**config.mk**
```make
export PLATFORM = asap7
export DESIGN_NAME = puf_response_collector
export DESIGN_NICKNAME = d
export VERILOG_FILES = /design/src/rtl/puf_pkg.sv /design/src/rtl/puf_resp_fifo.sv /design/src/rtl/puf_response_collector.sv
export SDC_FILE = /design/constraint.sdc
export NUM_CORES = 1
export LEC_CHECK = 0
export ABC_AREA = 1
export BUFFER_PORTS_ARGS = -buffer_cell BUFx4_ASAP7_75t_R
export CAP_MARGIN = 30
export CORE_MARGIN = 1
export CORE_UTILIZATION = 55
export CORNER = WC
export CTS_BUF_LIST = BUFx8_ASAP7_75t_R
export DETAILED_ROUTE_END_ITERATION = 7
export PLACE_DENSITY_LB_ADDON = 0.1
export SLEW_MARGIN = 30
export SYNTH_ARGS = -nofsm -noshare
export SYNTH_HDL_FRONTEND = slang
export SYNTH_HIERARCHICAL = 1
export SYNTH_MINIMUM_KEEP_SIZE = 0
export SYNTH_SLANG_ARGS = --single-unit
```
**constraint.sdc**
```tcl
# times in ps, capacitances in fF
create_clock -name clk -period 1290 [get_ports clk]
set_clock_uncertainty 15 [all_clocks]
set_input_delay 258 -clock clk [delete_from_list [all_inputs] [get_ports clk]]
set_output_delay 258 -clock clk [all_outputs]
set_load 2 [all_outputs]
```
**src/rtl/puf_pkg.sv**
```systemverilog
// Shared types and sizing helpers for the PUF response collector.
package puf_pkg;

  typedef enum logic [2:0] {
    StIdle,
    StWaitA,
    StWaitB,
    StFlush,
    StDone
  } collector_state_t;

  function automatic int unsigned loop_idx_bits(int unsigned num_loops);
    return $clog2(num_loops - 1) + 1;
  endfunction

  function automatic int unsigned num_pairs(int unsigned num_loops);
    return num_loops / 2;
  endfunction

endpackage

```
**src/rtl/puf_resp_fifo.sv**
```systemverilog
// First-word-fall-through FIFO holding packed response words plus their last flag.
module puf_resp_fifo #(
  parameter int unsigned Width = 33,
  parameter int unsigned Depth = 4
) (
  input  logic             clk_i,
  input  logic             rst_ni,
  input  logic             push_i,
  input  logic [Width-1:0] data_i,
  output logic             full_o,
  input  logic             pop_i,
  output logic [Width-1:0] data_o,
  output logic             empty_o
);

  localparam int unsigned PtrW = (Depth > 1) ? $clog2(Depth) : 1;
  localparam int unsigned CntW = $clog2(Depth + 1);

  logic [Width-1:0] mem_q [Depth];
  logic [Width-1:0] mem_d [Depth];
  logic [PtrW-1:0]  wr_ptr_q, wr_ptr_d;
  logic [PtrW-1:0]  rd_ptr_q, rd_ptr_d;
  logic [CntW-1:0]  count_q, count_d;
  logic             do_push, do_pop;

  assign full_o  = (count_q == CntW'(Depth));
  assign empty_o = (count_q == '0);
  assign data_o  = mem_q[rd_ptr_q];
  assign do_pop  = pop_i && !empty_o;
  // A full FIFO still accepts a write when the head is leaving on the same edge.
  assign do_push = push_i && (!full_o || do_pop);

  always_comb begin
    mem_d    = mem_q;
    wr_ptr_d = wr_ptr_q;
    rd_ptr_d = rd_ptr_q;
    count_d  = count_q;
    if (do_push) begin
      mem_d[wr_ptr_q] = data_i;
      wr_ptr_d        = wr_ptr_q + PtrW'(1);
    end
    if (do_pop) begin
      rd_ptr_d = rd_ptr_q + PtrW'(1);
    end
    case ({do_push, do_pop})
      2'b10:   count_d = count_q + CntW'(1);
      2'b01:   count_d = count_q - CntW'(1);
      default: count_d = count_q;
    endcase
  end

  always_ff @(posedge clk_i) begin
    if (!rst_ni) begin
      mem_q    <= '{default: '0};
      wr_ptr_q <= '0;
      rd_ptr_q <= '0;
      count_q  <= '0;
    end else begin
      mem_q    <= mem_d;
      wr_ptr_q <= wr_ptr_d;
      rd_ptr_q <= rd_ptr_d;
      count_q  <= count_d;
    end
  end

endmodule

```
**src/rtl/puf_response_collector.sv**
```systemverilog
// Turns per-loop PUF counts into response bits (pair 2k vs 2k+1), packs them into words
// and streams the words out through a small FWFT FIFO.
module puf_response_collector
  import puf_pkg::*;
#(
  parameter int unsigned NUM_LOOPS    = 1280,
  parameter int unsigned TOT_CNT_BITS = 32,
  parameter int unsigned WORD_BITS    = 32,
  parameter int unsigned FIFO_DEPTH   = 4
) (
  input  logic                                clk,
  input  logic                                reset,
  input  logic                                start,
  input  logic                                store_response_puf,
  input  logic [loop_idx_bits(NUM_LOOPS)-1:0] loop_number,
  input  logic [TOT_CNT_BITS-1:0]             loop_response,
  input  logic                                puf_done,
  output logic [WORD_BITS-1:0]                out_data,
  output logic                                out_valid,
  input  logic                                out_ready,
  output logic                                out_last,
  output logic                                busy,
  output logic                                seq_error,
  output logic                                overflow
);

  localparam int unsigned IdxW      = loop_idx_bits(NUM_LOOPS);
  localparam int unsigned NUM_PAIRS = num_pairs(NUM_LOOPS);
  localparam int unsigned PairW     = $clog2(NUM_PAIRS + 1);
  localparam int unsigned BitW      = $clog2(WORD_BITS + 1);

  collector_state_t        state_q, state_d;
  logic [PairW-1:0]        pair_cnt_q, pair_cnt_d;
  logic [BitW-1:0]         bit_cnt_q, bit_cnt_d;
  logic [WORD_BITS-1:0]    shift_q, shift_d;
  logic [TOT_CNT_BITS-1:0] count_a_q, count_a_d;
  logic                    seq_error_q, seq_error_d;
  logic                    overflow_q, overflow_d;

  logic [IdxW-1:0]      idx_a, idx_b;
  logic [PairW-1:0]     pair_cnt_inc;
  logic [BitW-1:0]      bit_cnt_inc;
  logic                 resp_bit, final_pair, can_push;
  logic [WORD_BITS-1:0] new_shift;
  logic                 fifo_push, fifo_pop, fifo_full, fifo_empty, push_last;
  logic [WORD_BITS-1:0] push_word;
  logic [WORD_BITS:0]   fifo_rdata;

  assign idx_a        = IdxW'({pair_cnt_q, 1'b0});
  assign idx_b        = idx_a | IdxW'(1);
  assign pair_cnt_inc = pair_cnt_q + PairW'(1);
  assign bit_cnt_inc  = bit_cnt_q + BitW'(1);
  assign final_pair   = (pair_cnt_inc == PairW'(NUM_PAIRS));
  assign resp_bit     = (loop_response > count_a_q);
  assign new_shift    = shift_q | (WORD_BITS'(resp_bit) << bit_cnt_q);
  assign can_push     = !fifo_full || fifo_pop;

  always_comb begin
    state_d     = state_q;
    pair_cnt_d  = pair_cnt_q;
    bit_cnt_d   = bit_cnt_q;
    shift_d     = shift_q;
    count_a_d   = count_a_q;
    seq_error_d = seq_error_q;
    overflow_d  = overflow_q;
    fifo_push   = 1'b0;
    push_last   = 1'b0;
    push_word   = shift_q;

    unique case (state_q)
      // The FIFO is always empty in StIdle, so one condition covers both states.
      StIdle, StDone: begin
        if (start && fifo_empty) begin
          state_d     = StWaitA;
          pair_cnt_d  = '0;
          bit_cnt_d   = '0;
          shift_d     = '0;
          count_a_d   = '0;
          seq_error_d = 1'b0;
          overflow_d  = 1'b0;
        end
      end
      StWaitA: begin
        if (store_response_puf) begin
          if (loop_number == idx_a) begin
            count_a_d = loop_response;
            state_d   = StWaitB;
          end else begin
            seq_error_d = 1'b1;
          end
        end
      end
      StWaitB: begin
        if (store_response_puf) begin
          if (loop_number == idx_b) begin
            pair_cnt_d = pair_cnt_inc;
            if ((bit_cnt_inc == BitW'(WORD_BITS)) || final_pair) begin
              push_word  = new_shift;
              push_last  = final_pair;
              fifo_push  = can_push;
              overflow_d = overflow_q | !can_push;
              shift_d    = '0;
              bit_cnt_d  = '0;
            end else begin
              shift_d   = new_shift;
              bit_cnt_d = bit_cnt_inc;
            end
            state_d = final_pair ? StDone : StWaitA;
          end else begin
            seq_error_d = 1'b1;
            state_d     = StWaitA;
          end
        end
      end
      StFlush: begin
        push_last = 1'b1;
        if (can_push) begin
          fifo_push = 1'b1;
          shift_d   = '0;
          bit_cnt_d = '0;
          state_d   = StDone;
        end
      end
      default: state_d = StIdle;
    endcase

    // Early done is judged after any same-cycle strobe has been applied.
    if (puf_done && (state_q == StWaitA || state_q == StWaitB) &&
        (state_d == StWaitA || state_d == StWaitB)) begin
      seq_error_d = 1'b1;
      state_d     = StFlush;
    end
  end

  always_ff @(posedge clk) begin
    if (!reset) begin
      state_q     <= StIdle;
      pair_cnt_q  <= '0;
      bit_cnt_q   <= '0;
      shift_q     <= '0;
      count_a_q   <= '0;
      seq_error_q <= 1'b0;
      overflow_q  <= 1'b0;
    end else begin
      state_q     <= state_d;
      pair_cnt_q  <= pair_cnt_d;
      bit_cnt_q   <= bit_cnt_d;
      shift_q     <= shift_d;
      count_a_q   <= count_a_d;
      seq_error_q <= seq_error_d;
      overflow_q  <= overflow_d;
    end
  end

  puf_resp_fifo #(
    .Width(WORD_BITS + 1),
    .Depth(FIFO_DEPTH)
  ) u_fifo (
    .clk_i  (clk),
    .rst_ni (reset),
    .push_i (fifo_push),
    .data_i ({push_last, push_word}),
    .full_o (fifo_full),
    .pop_i  (fifo_pop),
    .data_o (fifo_rdata),
    .empty_o(fifo_empty)
  );

  assign out_valid = !fifo_empty;
  assign fifo_pop  = out_valid && out_ready;
  assign out_data  = fifo_rdata[WORD_BITS-1:0];
  assign out_last  = fifo_rdata[WORD_BITS];
  assign busy      = !(state_q == StIdle || state_q == StDone);
  assign seq_error = seq_error_q;
  assign overflow  = overflow_q;

endmodule

```
# Word-level counts from Yosys, hierarchy flattened
# Index checks and enable logic that the tools add are counted.
totals:
  reg_bits: 224
  input_bits: 50
  output_inout_bits: 37
  word_cells: 146
classes:
  add_sub_neg: 6
  magnitude_cmp: 4
  eq_ne: 25
  n_shift: 1
  mux: 59
  n_bitwise: 5
  reduce_logical: 31
op_table:
  columns: ["operator", "n"]
  rows:
  - ["32-bit two-way mux", 11]
  - ["132-bit bitwise mux", 1]
  - ["33-bit two-way mux", 3]
  - ["32-bit case mux with 3 select lines", 1]
  - ["33-bit binary-select mux with 2-bit select", 1]
  - ["33-bit demux with 2-bit select", 1]
  - ["32-bit case mux with 2 select lines", 1]
  - ["32-bit greater-than comparator", 1]
  - ["32-bit OR", 1]
  - ["1-bit by 6-bit << shifter with 32-bit output", 1]
  - ["10-bit two-way mux", 3]
  - ["6-bit two-way mux", 5]
  - ["12-bit by 11-bit == test with 1-bit output", 2]
  - ["3-bit two-way mux", 7]
  - ["10-bit case mux with 2 select lines", 1]
  - ["6-bit case mux with 3 select lines", 1]
  - ["1-bit two-way mux", 16]
  - ["2-bit != test, second input constant", 7]
  - ["3-bit by 2-bit != test with 1-bit output, second input constant", 4]
  - ["3-bit case mux with 4 select lines", 1]
  - ["10-bit by 1-bit adder with 10-bit output, second input constant", 1]
  - ["10-bit == test, second input constant", 1]
  - ["5-bit AND reduction", 2]
  - ["3-bit by 2-bit == test with 1-bit output, second input constant", 3]
  - ["other kinds (29)", 55]

# Depth between registers and ports, before layout
# Gate-level depths: netlist (run 1).
depth:
  ltp_word: 11
  mapped_depth: 19
  ltp_nobuf: 16

# By module
# The synthesis (run 1) kept the hierarchy.
by_module_without_submodules:
  columns: ["module", "n_inst", "cells_per_inst", "area_each_um2", "seq_area_each_um2"]
  rows:
  - ["puf_resp_fifo", 1, 828, 104.743, 40.532]
  - ["puf_response_collector", 1, 756, 95.207, 24.786]

# Worst setup path before layout (run 1)
# OpenSTA, ideal clock, no wires.
synth_timing:
  path_kind: "input -> register"
  from: "in loop_number[7]"
  to: "reg u_fifo/mem_q[18] (netlist bit)"
  setup_time_ps: 29.9
  t_arrival_ps: 802.1
  t_required_ps: 1245.1
  path_slack_ps: 443.1
  stages: 18
  path_buffers: 3
  cell_sequence: "XOR2x1 -> AND2x2 -> NAND3x1 -> OR2x2 -> NOR2x1 -> AND2x2 -> NAND2x1 -> INVx1 -> OA211x2 -> BUFx2 -> INVx1 -> AOI21x1 -> NAND2x2 -> INVx2 -> BUFx6f -> BUFx6f -> AO21x1 -> AOI21x1"
synth_via:
  elab_chain_cells: 5
  elab_cells_between_ends: 9
  cone_classes: "eq/ne (1); mux (7); reduce/logical (1)"
synth_rtl:
  columns: ["item", "line", "text"]
  rows:
  - ["start, declared", "puf_response_collector.sv:15", "input logic [loop_idx_bits(NUM_LOOPS)-1:0] loop_number,"]
  - ["12-bit by 11-bit == test with 1-bit output", "puf_response_collector.sv:95", "if (loop_number == idx_b) begin"]
  - ["1-bit two-way mux", "puf_response_collector.sv:95", null]
  - ["1-bit two-way mux", "puf_response_collector.sv:94", "if (store_response_puf) begin"]
  - ["1-bit case mux with 2 select lines", "puf_response_collector.sv:70", "unique case (state_q)"]
  - ["via fifo_push", "puf_response_collector.sv:45", "logic fifo_push, fifo_pop, fifo_full, fifo_empty, push_last;"]
  - ["1-bit logical AND", "puf_resp_fifo.sv:31", "assign do_push = push_i && (!full_o || do_pop);"]
  - ["end signal, assigned", "puf_resp_fifo.sv:59", "mem_q <= mem_d;"]
  - ["end, declared", "puf_resp_fifo.sv:19", "logic [Width-1:0] mem_q [Depth];"]
# The timed path passes the listed nets, and every way through them passes these cells.
# A chain may end at the register's enable or synchronous reset.

# Worst setup path after layout (run 1)
layout_timing:
  from: "reg u_fifo.rd_ptr_q[1]"
  to: "out out_data[15]"
layout_via:
  elab_chain_cells: 4
layout_rtl:
  columns: ["item", "line", "text"]
  rows:
  - ["start, declared", "puf_resp_fifo.sv:22", "logic [PtrW-1:0] rd_ptr_q, rd_ptr_d;"]
  - ["start signal, assigned", "puf_resp_fifo.sv:61", "rd_ptr_q <= rd_ptr_d;"]
  - ["2-bit inverter with 3-bit output (not written as such)", "puf_resp_fifo.sv:28", "assign data_o = mem_q[rd_ptr_q];"]
  - ["33-bit binary-select mux with 2-bit select", "puf_resp_fifo.sv:28", null]
  - ["33-bit two-way mux (not written as such) (2 in series)", "puf_resp_fifo.sv:28", null]
  - ["end, declared", "puf_response_collector.sv:18", "output logic [WORD_BITS-1:0] out_data,"]
# Every way passes these cells. The select of a mux whose other input is x is not followed.

==> flow_summary.json, run 1 <==
{
  "cts_hold_buf": 0,
  "finalCritPeriodShare": 0.773,
  "slew_headroom": 0.341,
  "cts_buffer_depth": 3,
  "p_int_mw": 0.258,
  "clk_latency_ps": 124,
  "r2r_end": "u_fifo/mem_q[72]$_SDFFE_PN0P_",
  "synth.largest_area_cell": "DFFHQNx1",
  "drv_cap": 0,
  "synth_area_per_cell_um2": 0.126,
  "yosysUniqueCellTypes": 42,
  "swShare": 0.248,
  "fillers": 2004,
  "cts_root_buf": "BUFx8",
  "ios": 87,
  "wl_m3_um": 1990,
  "dieWidth_um": 21.1,
  "power_switching_mw": 0.0857,
  "cp.arrival_ps": 724,
  "routabilityCongestion": 0.537,
  "status": "finished clean",
  "cts_resized": 0,
  "netlist_area_um2": 200,
  "final_common_cell": "AO21x1",
  "grt_overflow": 0,
  "dr_total_vias": 13320,
  "synthFlopType": "DFFHQNx1",
  "r2r_cells": 15,
  "ys_ff_latch": 224,
  "whs_ps": 77.5,
  "finalSetupViolations": 0,
  "first_pass_iters": 3,
  "wl_per_cell_um": 2.18,
  "hold_path_depth": 1,
  "synth_top_area_share": 0.327,
  "cts_tree": "built",
  "m4_length_um": 279,
  "timing.fmax_ghz": 1.00,
  "grtUsageTotal": 0.108,
  "min_to": "shift_q[23]$_SDFFE_PN0P_",
  "drt.antenna.violating_nets": 0,
  "seq_area_frac_synth": 0.327,
  "grt_pass1_wl_um": 6280,
  "clkPwrFrac": 0.408,
  "combPwrFrac": 0.116,
  "layout-drive-gt1-share": 0.201,
  "finalSetupTns_ps": 0,
  "drt-m2-wl_um": 1520,
  "dieArea_um2": 444,
  "syn-num-nets": 1634,
  "ir_drop_mv": 0.795,
  "cts_buffers": 29,
  "nNetsFinal": 1666,
  "netlist_instances": 1584,
  "hold_viol_final": 0,
  "r2r-start": "bit_cnt_q[3]$_SDFFE_PN0P_",
  "clkSinkCount": 224,
  "hpwl_um": 2550,
  "synth_area_leaders": "DFFHQNx1, AOI21x1, AO21x1",
  "powerDensity_nw_per_um2": 1620,
  "regToRegSetupSlack_ps": 382,
  "rows": 70,
  "drtIter0Drc": 223,
  "tightest_slew_ps": 211,
  "syn2layout_area_growth_pct": 7.08,
  "rsz0062_at_grt": "false",
  "avgViaCountPerCell": 7.49,
  "cp.required_ps": 1017,
  "start_util": 0.557,
  "min_period_ps": 997,
  "p_leak_nw": 2800,
  "hold_class": "flip-flop to flip-flop",
  "start_kind": "flip-flop",
  "criticalPathCategory": "flip-flop to output port",
  "crit_path_max_fanout": 38,
  "diodes": 0,
  "fp.dieH_um": 21.1,
  "drt-total-wl_um": 3870,
  "worstHoldStart": "shift_q[23]$_SDFFE_PN0P_",
  "yosysWarnings": 33,
  "drc_errors": 0,
  "slew_violations": 0,
  "postCtsSetupBuffers": 0,
  "ys_async_sr_fraction": 0,
  "seqPwrFrac": 0.477,
  "port_buffers": 86,
  "grt_max_degree": 48,
  "crit_path_end_kind": "output port",
  "layout_common_cells": "AO21x1, NAND2x1, AOI21x1, DFFHQNx1, BUFx4",
  "first_global_vias": 12769,
  "core_um2": 359,
  "htreeDepth": 1,
  "clkTransAtPathRegs_ps": 23
}
-- logic make-up (layout without fill, tap and decap cells) --
kind of cell	Yosys count	in the layout	share of synthesized area
buffers and inverters	201	255	0.0743
AOI/OAI and AO/OA	623	623	0.323
DFF	224	224	0.327
xor gates and xnor gates	37	37	0.0302
and+or+nand+nor	491	491	0.241
adders and majority gates	8	8	0.00525
-- metal layers --
metal / up-vias / track usage / share of wire
M1: 5375 / - / -
M3: 504 / 0.233 / 0.51
M2: 7363 / 0.248 / 0.39
M4: 78 / 0.0228 / 0.072
M5: 0 / 0.0163 / 0.020
M6: 0 / 0 / 0
M7: - / 0 / 0
-- cell type report --
cell class | count | area, um2 | area share
clock buffers | 39 | 6.82 | 0.0319
clock inverters | 14 | 0.714 | 0.00334
repair buffers | 117 | 13.2 | 0.0618
inverters | 85 | 4.08 | 0.0191
flip-flops and latches | 224 | 65.4 | 0.305
multi-input cells | 1159 | 120 | 0.559
well taps | 140 | 4.08 | 0.0191
-- critical path, cell delays in order, from the launching register on --
cell and delay (ps):
DFFHQNx3 182, INVx3 111, BUFx2 131, AO21x1 49
AO21x1 28, NAND2x1 20, BUFx4 44
-- how the worst max path moves through the flow --
stage / start / to / slack [ps] / cells after the start
after floorplan: loop_number[7] / u_fifo/mem_q[18]$_SDFFE_PN0P_ / 443 / 18
after CTS: u_fifo/rd_ptr_q[1]$_SDFFE_PN0P_ / out_data[15] / 303 / 6
after global placement: loop_number[3] / u_fifo/mem_q[93]$_SDFFE_PN0P_ / 301 / 16
after detailed placement: loop_number[3] / u_fifo/mem_q[12]$_SDFFE_PN0P_ / 293 / 16
final: u_fifo/rd_ptr_q[1]$_SDFFE_PN0P_ / out_data[15] / 293 / 6
after global routing: u_fifo/rd_ptr_q[1]$_SDFFE_PN0P_ / out_data[15] / 270 / 6
-- cell usage after synthesis (all sizes together) (5+ instances only) --
cell / number
AND2: 47
AND3: 27
AO21: 275
AOI21: 235
BUF: 116
DFFHQN: 224
INV: 85
MAJ: 8
NAND2: 251
NAND3: 37
NOR2: 81
NOR3: 9
OA21: 38
OAI21: 60
OR2: 5
OR3: 31
XNOR2: 22
XOR2: 15
-- through the flow --
step,area [um2],std cells,total power [mW],utilization,setup slack [ps]
final,214,1778,0.346,0.596,293
after global routing,214,1778,0.355,0.596,270
after CTS,212,1768,0.347,0.589,303
after detailed placement,204,1715,0.209,0.568,293
after global placement,204,1713,0.209,0.567,301
after floorplan,200,1584,0.204,-,443
-- registers in the layout (all words and copies together), names as in the netlist, 3 cells and up --
register and flops:
state_q 3, bit_cnt_q 6, pair_cnt_q 10, u_fifo/count_q 3, count_a_q 32, u_fifo/mem_q 132, shift_q 32
-- power groups by stage --
stage | combinational, mW | sequential [mW] | clock (mW)
global placement | 0.0390 | 0.170 | 0
finish | 0.0401 | 0.165 | 0.141
detailed placement | 0.0390 | 0.170 | 0
global route | 0.0421 | 0.165 | 0.148
floorplan | 0.0340 | 0.170 | 0
CTS | 0.0390 | 0.165 | 0.143
No activity file was read; power rests on OpenSTA's default activity.
==> run 2, diff against run 1 <==
ABC_AREA = 0   (was 1)
clock period = 926 ps   (was 1290 ps; I/O delays follow)
==> run 2 against run 1 <==
Compared with the run above: sequential cell count stayed put; design area is 11% lower; sequential share of layout area is 3.7 points higher; synthesized cell count is 0.44% lower; core utilization is 3.8 points lower; combinational power is 19% higher; sequential power is 41% higher; critical path type unchanged; critical endpoint is now out_data[16]; largest power group unchanged.
==> flow_summary.json, run 2 <==
{
  "drt-total-wl_um": 3690,
  "crit_path_max_fanout": 38,
  "min_period_ps": 790,
  "cp.arrival_ps": 590,
  "clkSinkCount": 224,
  "synth_area_leaders": "DFFHQNx1, OA211x2, AO21x1",
  "cts_buffer_depth": 3,
  "drt.antenna.violating_nets": 0,
  "syn2layout_area_growth_pct": -0.433,
  "clk_latency_ps": 122,
  "htreeDepth": 1,
  "hpwl_um": 2400,
  "drv_cap": 0,
  "yosysMostFrequentCell": "DFFHQNx1",
  "r2r_cells": 10,
  "nNetsFinal": 1534,
  "first_pass_iters": 4,
  "critical_path_buf_inv_count": 2,
  "crit_family": "buffers and inverters",
  "hold_class": "flip-flop to flip-flop",
  "postCtsSetupBuffers": 0,
  "synthFlopType": "DFFHQNx1",
  "tightest_slew_ps": 197,
  "port_buffers": 86,
  "path_common_cell": "AO21x1",
  "cts_buffers": 29,
  "grt_pass1_wl_um": 5860,
  "netlist_top_cells_count": "DFFHQNx1, AO21x1, INVx1, OA211x2, BUFx2",
  "slew_headroom": 0.385,
  "cts_hold_buf": 0,
  "synth_comb_area_leader": "compound AO/OA/AOI/OAI gates",
  "synth_compound_area_frac": 0.280,
  "start_kind": "flip-flop",
  "ys_async_sr_fraction": 0,
  "rsz0062_at_grt": "false",
  "diodes": 0,
  "cts_resized": 0,
  "worstHoldStart": "overflow$_SDFFE_PN0P_",
  "first_global_vias": 11608,
  "layout-drive-gt1-share": 0.355,
  "cts_tree": "built",
  "grt_overflow": 0,
  "finalCritPeriodShare": 0.854,
  "status": "finished clean",
  "grt_max_degree": 77,
  "criticalPathCategory": "flip-flop to output port",
  "ys_ff_latch": 224,
  "dpl.cell_count": 1587,
  "start_util": 0.561,
  "drtIter0Drc": 330,
  "p_leak_nw": 2790,
  "cts_root_buf": "BUFx8",
  "yosysWarnings": 33,
  "yosysUniqueCellTypes": 43,
  "seq_area_um2": 65.4,
  "ir_drop_mv": 0.829,
  "wl_per_cell_um": 2.25,
  "ios": 87,
  "whs_ps": 62.9,
  "r2r-start": "pair_cnt_q[7]$_SDFFE_PN0P_",
  "critPathMaxStageDelay_ps": 161,
  "hold_viol_final": 0,
  "layout_common_cells": "AO21x1, DFFHQNx1, INVx1, OA211x2, BUFx4",
  "hold_path_depth": 1,
  "slew_violations": 0,
  "powerDensity_nw_per_um2": 2480,
  "stdcell_count": 1642,
  "synth-simple-area-share": 0.170,
  "netlist_instances": 1577,
  "drc_errors": 0,
  "dr_total_vias": 12745,
  "min_to": "overflow$_SDFFE_PN0P_",
  "r2r_end": "u_fifo/mem_q[57]$_SDFFE_PN0P_",
  "fp.dieH_um": 20.7,
  "crit_path_top_delay_cell": "DFFHQNx3",
  "regToRegSetupSlack_ps": 154,
  "clkTransAtPathRegs_ps": 22,
  "synthXorXnorAreaFrac": 0.0367,
  "cp.required_ps": 726,
  "largest_reg_flops": 132,
  "synth_area_per_cell_um2": 0.122,
  "dieWidth_um": 20.7,
  "synth_top_area_share": 0.341,
  "grtUsageTotal": 0.102,
  "multiInputGateArea_um2": 94.0,
  "finalSetupTns_ps": 0,
  "synthAdderAreaFrac": 0.00342,
  "dieArea_um2": 427,
  "top_regs": "u_fifo/mem_q x132, count_a_q x32, shift_q x32",
  "top_register": "u_fifo/mem_q",
  "timing.fmax_ghz": 1.27,
  "seq_area_frac_synth": 0.341,
  "path_cells": "BUFx3 -> NOR2x1 -> AO21x1 -> AO21x1 -> BUFx4",
  "routabilityCongestion": 0.548,
  "netlist_area_um2": 192,
  "rows": 68,
  "finalSetupViolations": 0,
  "fillers": 1881,
  "core_um2": 342,
  "avgViaCountPerCell": 7.76,
  "syn-num-nets": 1627,
  "crit_path_end_kind": "output port",
  "synth.largest_area_cell": "DFFHQNx1"
}
[run 2: cell families after synthesis]
| kind of cell | after synthesis |
|---|---|
| simple gates | 359 |
| flops | 224 |
| xor+xnor | 43 |
| buf+inv | 431 |
| compound gates | 515 |
| fa+ha+maj | 5 |
[run 2: stage by stage]
| step | setup slack, ps | cell area, um2 | total power, mW | util |
|---|---|---|---|---|
| floorplan | 121 | 192 | 0.279 | - |
| global placement | 75.7 | 182 | 0.287 | 0.533 |
| detailed placement | 63.8 | 183 | 0.288 | 0.535 |
| CTS | 141 | 191 | 0.476 | 0.557 |
| global route | 111 | 191 | 0.486 | 0.558 |
| finish | 136 | 191 | 0.474 | 0.558 |
[run 2: worst max-delay path by stage]
stage                                          startpoint                             to  slack, ps  cells past startpoint
after floorplan                            loop_number[8]  u_fifo/mem_q[81]$_SDFFE_PN0P_        121                     12
after global placement                     loop_number[8]  u_fifo/mem_q[57]$_SDFFE_PN0P_         76                     11
after detailed placement                   loop_number[8]  u_fifo/mem_q[57]$_SDFFE_PN0P_         64                     11
after CTS                 u_fifo/rd_ptr_q[0]$_SDFFE_PN0P_                   out_data[15]        141                      5
after global routing      u_fifo/rd_ptr_q[0]$_SDFFE_PN0P_                   out_data[16]        111                      5
final                     u_fifo/rd_ptr_q[0]$_SDFFE_PN0P_                   out_data[16]        136                      5
[run 2: metal layers]
metal / vias up / track usage / share of wire / wire length [um]
M2: 6993 / 0.252 / 0.41 / 1510
M1: 5062 / - / - / -
M3: 602 / 0.207 / 0.49 / 1800
M7: - / 0 / 0 / 0
M6: 0 / 0 / 0 / 0
M5: 0 / 0.0174 / 0.020 / 73
M4: 88 / 0.0211 / 0.084 / 312
[run 2: area by class of cell]
cell class              count  area share
multi-input cells         922       0.492
flip-flops and latches    224       0.342
repair buffers            116      0.0606
inverters                 191      0.0441
clock buffers              38      0.0348
well taps                 136      0.0208
clock inverters            15     0.00504
[run 2: worst reg2reg max path: cells and delay by family (launching register included)]
kind / cells / stage delay (ps)
AO/OA/AOI/OAI: 3 / 160
XOR/XNOR: 1 / 46
buffers and inverters: 2 / 130
flip-flops: 1 / 111
AND/OR/NAND/NOR: 4 / 298
[run 2: power by group]
part	switching, mW	internal [mW]	total [mW]
Clock	0.0829	0.111	0.194
Combinational	0.0227	0.0228	0.0476
Sequential	0.00169	0.230	0.232
==> run 3, diff against run 2 <==
BUFFER_PORTS_ARGS = not set   (was -buffer_cell BUFx4_ASAP7_75t_R)
CORE_UTILIZATION = 40   (was 55)
DONT_BUFFER_PORTS = 1   (was not set)
clock period = 1007 ps   (was 926 ps; I/O delays follow)
==> run 3 against run 2 <==
Compared with the run above: die area up 34%; core utilization decreased by 17 points; via count is 2.8% lower; design area down 4.5%; clock-buffer cell count is 5 lower; critical endpoint is now out_data[27]; global-route usage decreased by 1.8 points.
==> flow_summary.json, run 3 (synthesized netlist as in run 2, its figures left out) <==
{
  "drt.antenna.violating_nets": 0,
  "min_period_ps": 811,
  "rows": 80,
  "combPwrFrac": 0.082,
  "first_global_vias": 10944,
  "postCtsSetupBuffers": 0,
  "clkTransAtPathRegs_ps": 21,
  "drt-total-wl_um": 4080,
  "grt_pass1_wl_um": 6150,
  "p_leak_nw": 2570,
  "fillers": 2343,
  "clkPwrFrac": 0.404,
  "whs_ps": 67.1,
  "largest_reg_flops": 132,
  "start_kind": "flip-flop",
  "layout_common_cells": "AO21x1, DFFHQNx1, INVx1, OA211x2, NOR2x1",
  "drv_cap": 0,
  "hold_class": "flip-flop to flip-flop",
  "fp.dieH_um": 23.9,
  "m4_length_um": 304,
  "wl_per_cell_um": 2.58,
  "syn2layout_area_growth_pct": -4.91,
  "htreeDepth": 1,
  "port_buffers": 0,
  "cts_buffer_depth": 3,
  "timing.fmax_ghz": 1.23,
  "finalSetupViolations": 0,
  "status": "finished clean",
  "cts_resized": 0,
  "grt_overflow": 0,
  "seqPwrFrac": 0.514,
  "drtIter0Drc": 333,
  "power_switching_mw": 0.0961,
  "crit_path_max_fanout": 48,
  "grt_max_degree": 186,
  "cts_tree": "built",
  "finalSetupTns_ps": 0,
  "start_util": 0.407,
  "dieArea_um2": 571,
  "layout-drive-gt1-share": 0.312,
  "cts_root_buf": "BUFx8",
  "grtUsageTotal": 0.0842,
  "fin_util": 0.387,
  "cp.required_ps": 791,
  "cts_buffers": 30,
  "ir_drop_mv": 1.48,
  "hold_viol_final": 0,
  "criticalPathCategory": "flip-flop to output port",
  "rsz0062_at_grt": "false",
  "finalCritPeriodShare": 0.806,
  "crit_path_end_kind": "output port",
  "tightest_slew_ps": 209,
  "p_int_mw": 0.317,
  "top_register": "u_fifo/mem_q",
  "drc_errors": 0,
  "first_pass_iters": 4,
  "clkSinkCount": 224,
  "slew_violations": 0,
  "cts_hold_buf": 0,
  "p_total_mw": 0.416,
  "avgViaCountPerCell": 7.83,
  "wl_m3_um": 1920,
  "core_um2": 471,
  "powerDensity_nw_per_um2": 2280,
  "ios": 87,
  "drt-m2-wl_um": 1720,
  "diodes": 0,
  "cp.arrival_ps": 595,
  "top_regs": "u_fifo/mem_q x132, count_a_q x32, shift_q x32",
  "dieWidth_um": 23.9,
  "dr_total_vias": 12390,
  "hpwl_um": 2640,
  "routabilityCongestion": 0.537,
  "slew_headroom": 0.346,
  "swShare": 0.231,
  "nNetsFinal": 1450,
  "clk_latency_ps": 124
}
-- run 3: stage by stage --
step / worst slack (ps) / instance area [um2] / instances
final: 196 / 182 / 1583
after global routing: 174 / 182 / 1583
after CTS: 201 / 182 / 1581
after detailed placement: 160 / 175 / 1526
after global placement: 167 / 174 / 1518
after floorplan: 185 / 192 / 1577
-- run 3: final cells by class --
cell class / count / area [um2] / share of cell area
timing repair buffer: 31 / 3.09 / 0.0170
clock buffer: 33 / 5.77 / 0.0317
sequential: 224 / 65.4 / 0.358
clock inverter: 22 / 1.04 / 0.00568
tap: 160 / 4.67 / 0.0256
inverter: 191 / 8.41 / 0.0461
multi-input combinational: 922 / 94.0 / 0.516
-- run 3: final timing paths --
path,start,end,slack (ps),depth (start not counted)
max reg2reg,pair_cnt_q[7]$_SDFFE_PN0P_,u_fifo/mem_q[36]$_SDFFE_PN0P_,226,10
max,u_fifo/rd_ptr_q[0]$_SDFFE_PN0P_,out_data[27],196,4
min,overflow$_SDFFE_PN0P_,overflow$_SDFFE_PN0P_,67,1
min reg2reg,overflow$_SDFFE_PN0P_,overflow$_SDFFE_PN0P_,67,1
-- run 3: critical path: stages, from the launching register on --
cell,delay (ps)
DFFHQNx3,187
BUFx5,105
NAND2x1,45
OA211x2,48
AO21x1,40
-- run 3: power groups by stage --
stage	logic (mW)	registers [mW]	clock network [mW]
2_1_floorplan	0.0366	0.221	0
3_3_place_gp	0.0334	0.221	0
3_5_place_dp	0.0335	0.221	0
4_1_cts	0.0336	0.214	0.171
5_1_grt	0.0360	0.214	0.179
6_report	0.0341	0.214	0.168
-- run 3: metal layers --
metal,part of all wire,track usage,up-vias
M2,0.42,0.202,6919
M6,0.00049,0,0
M5,0.033,0.0183,4
M3,0.47,0.165,484
M1,-,-,4894
M7,0,0,-
M4,0.075,0.0248,89
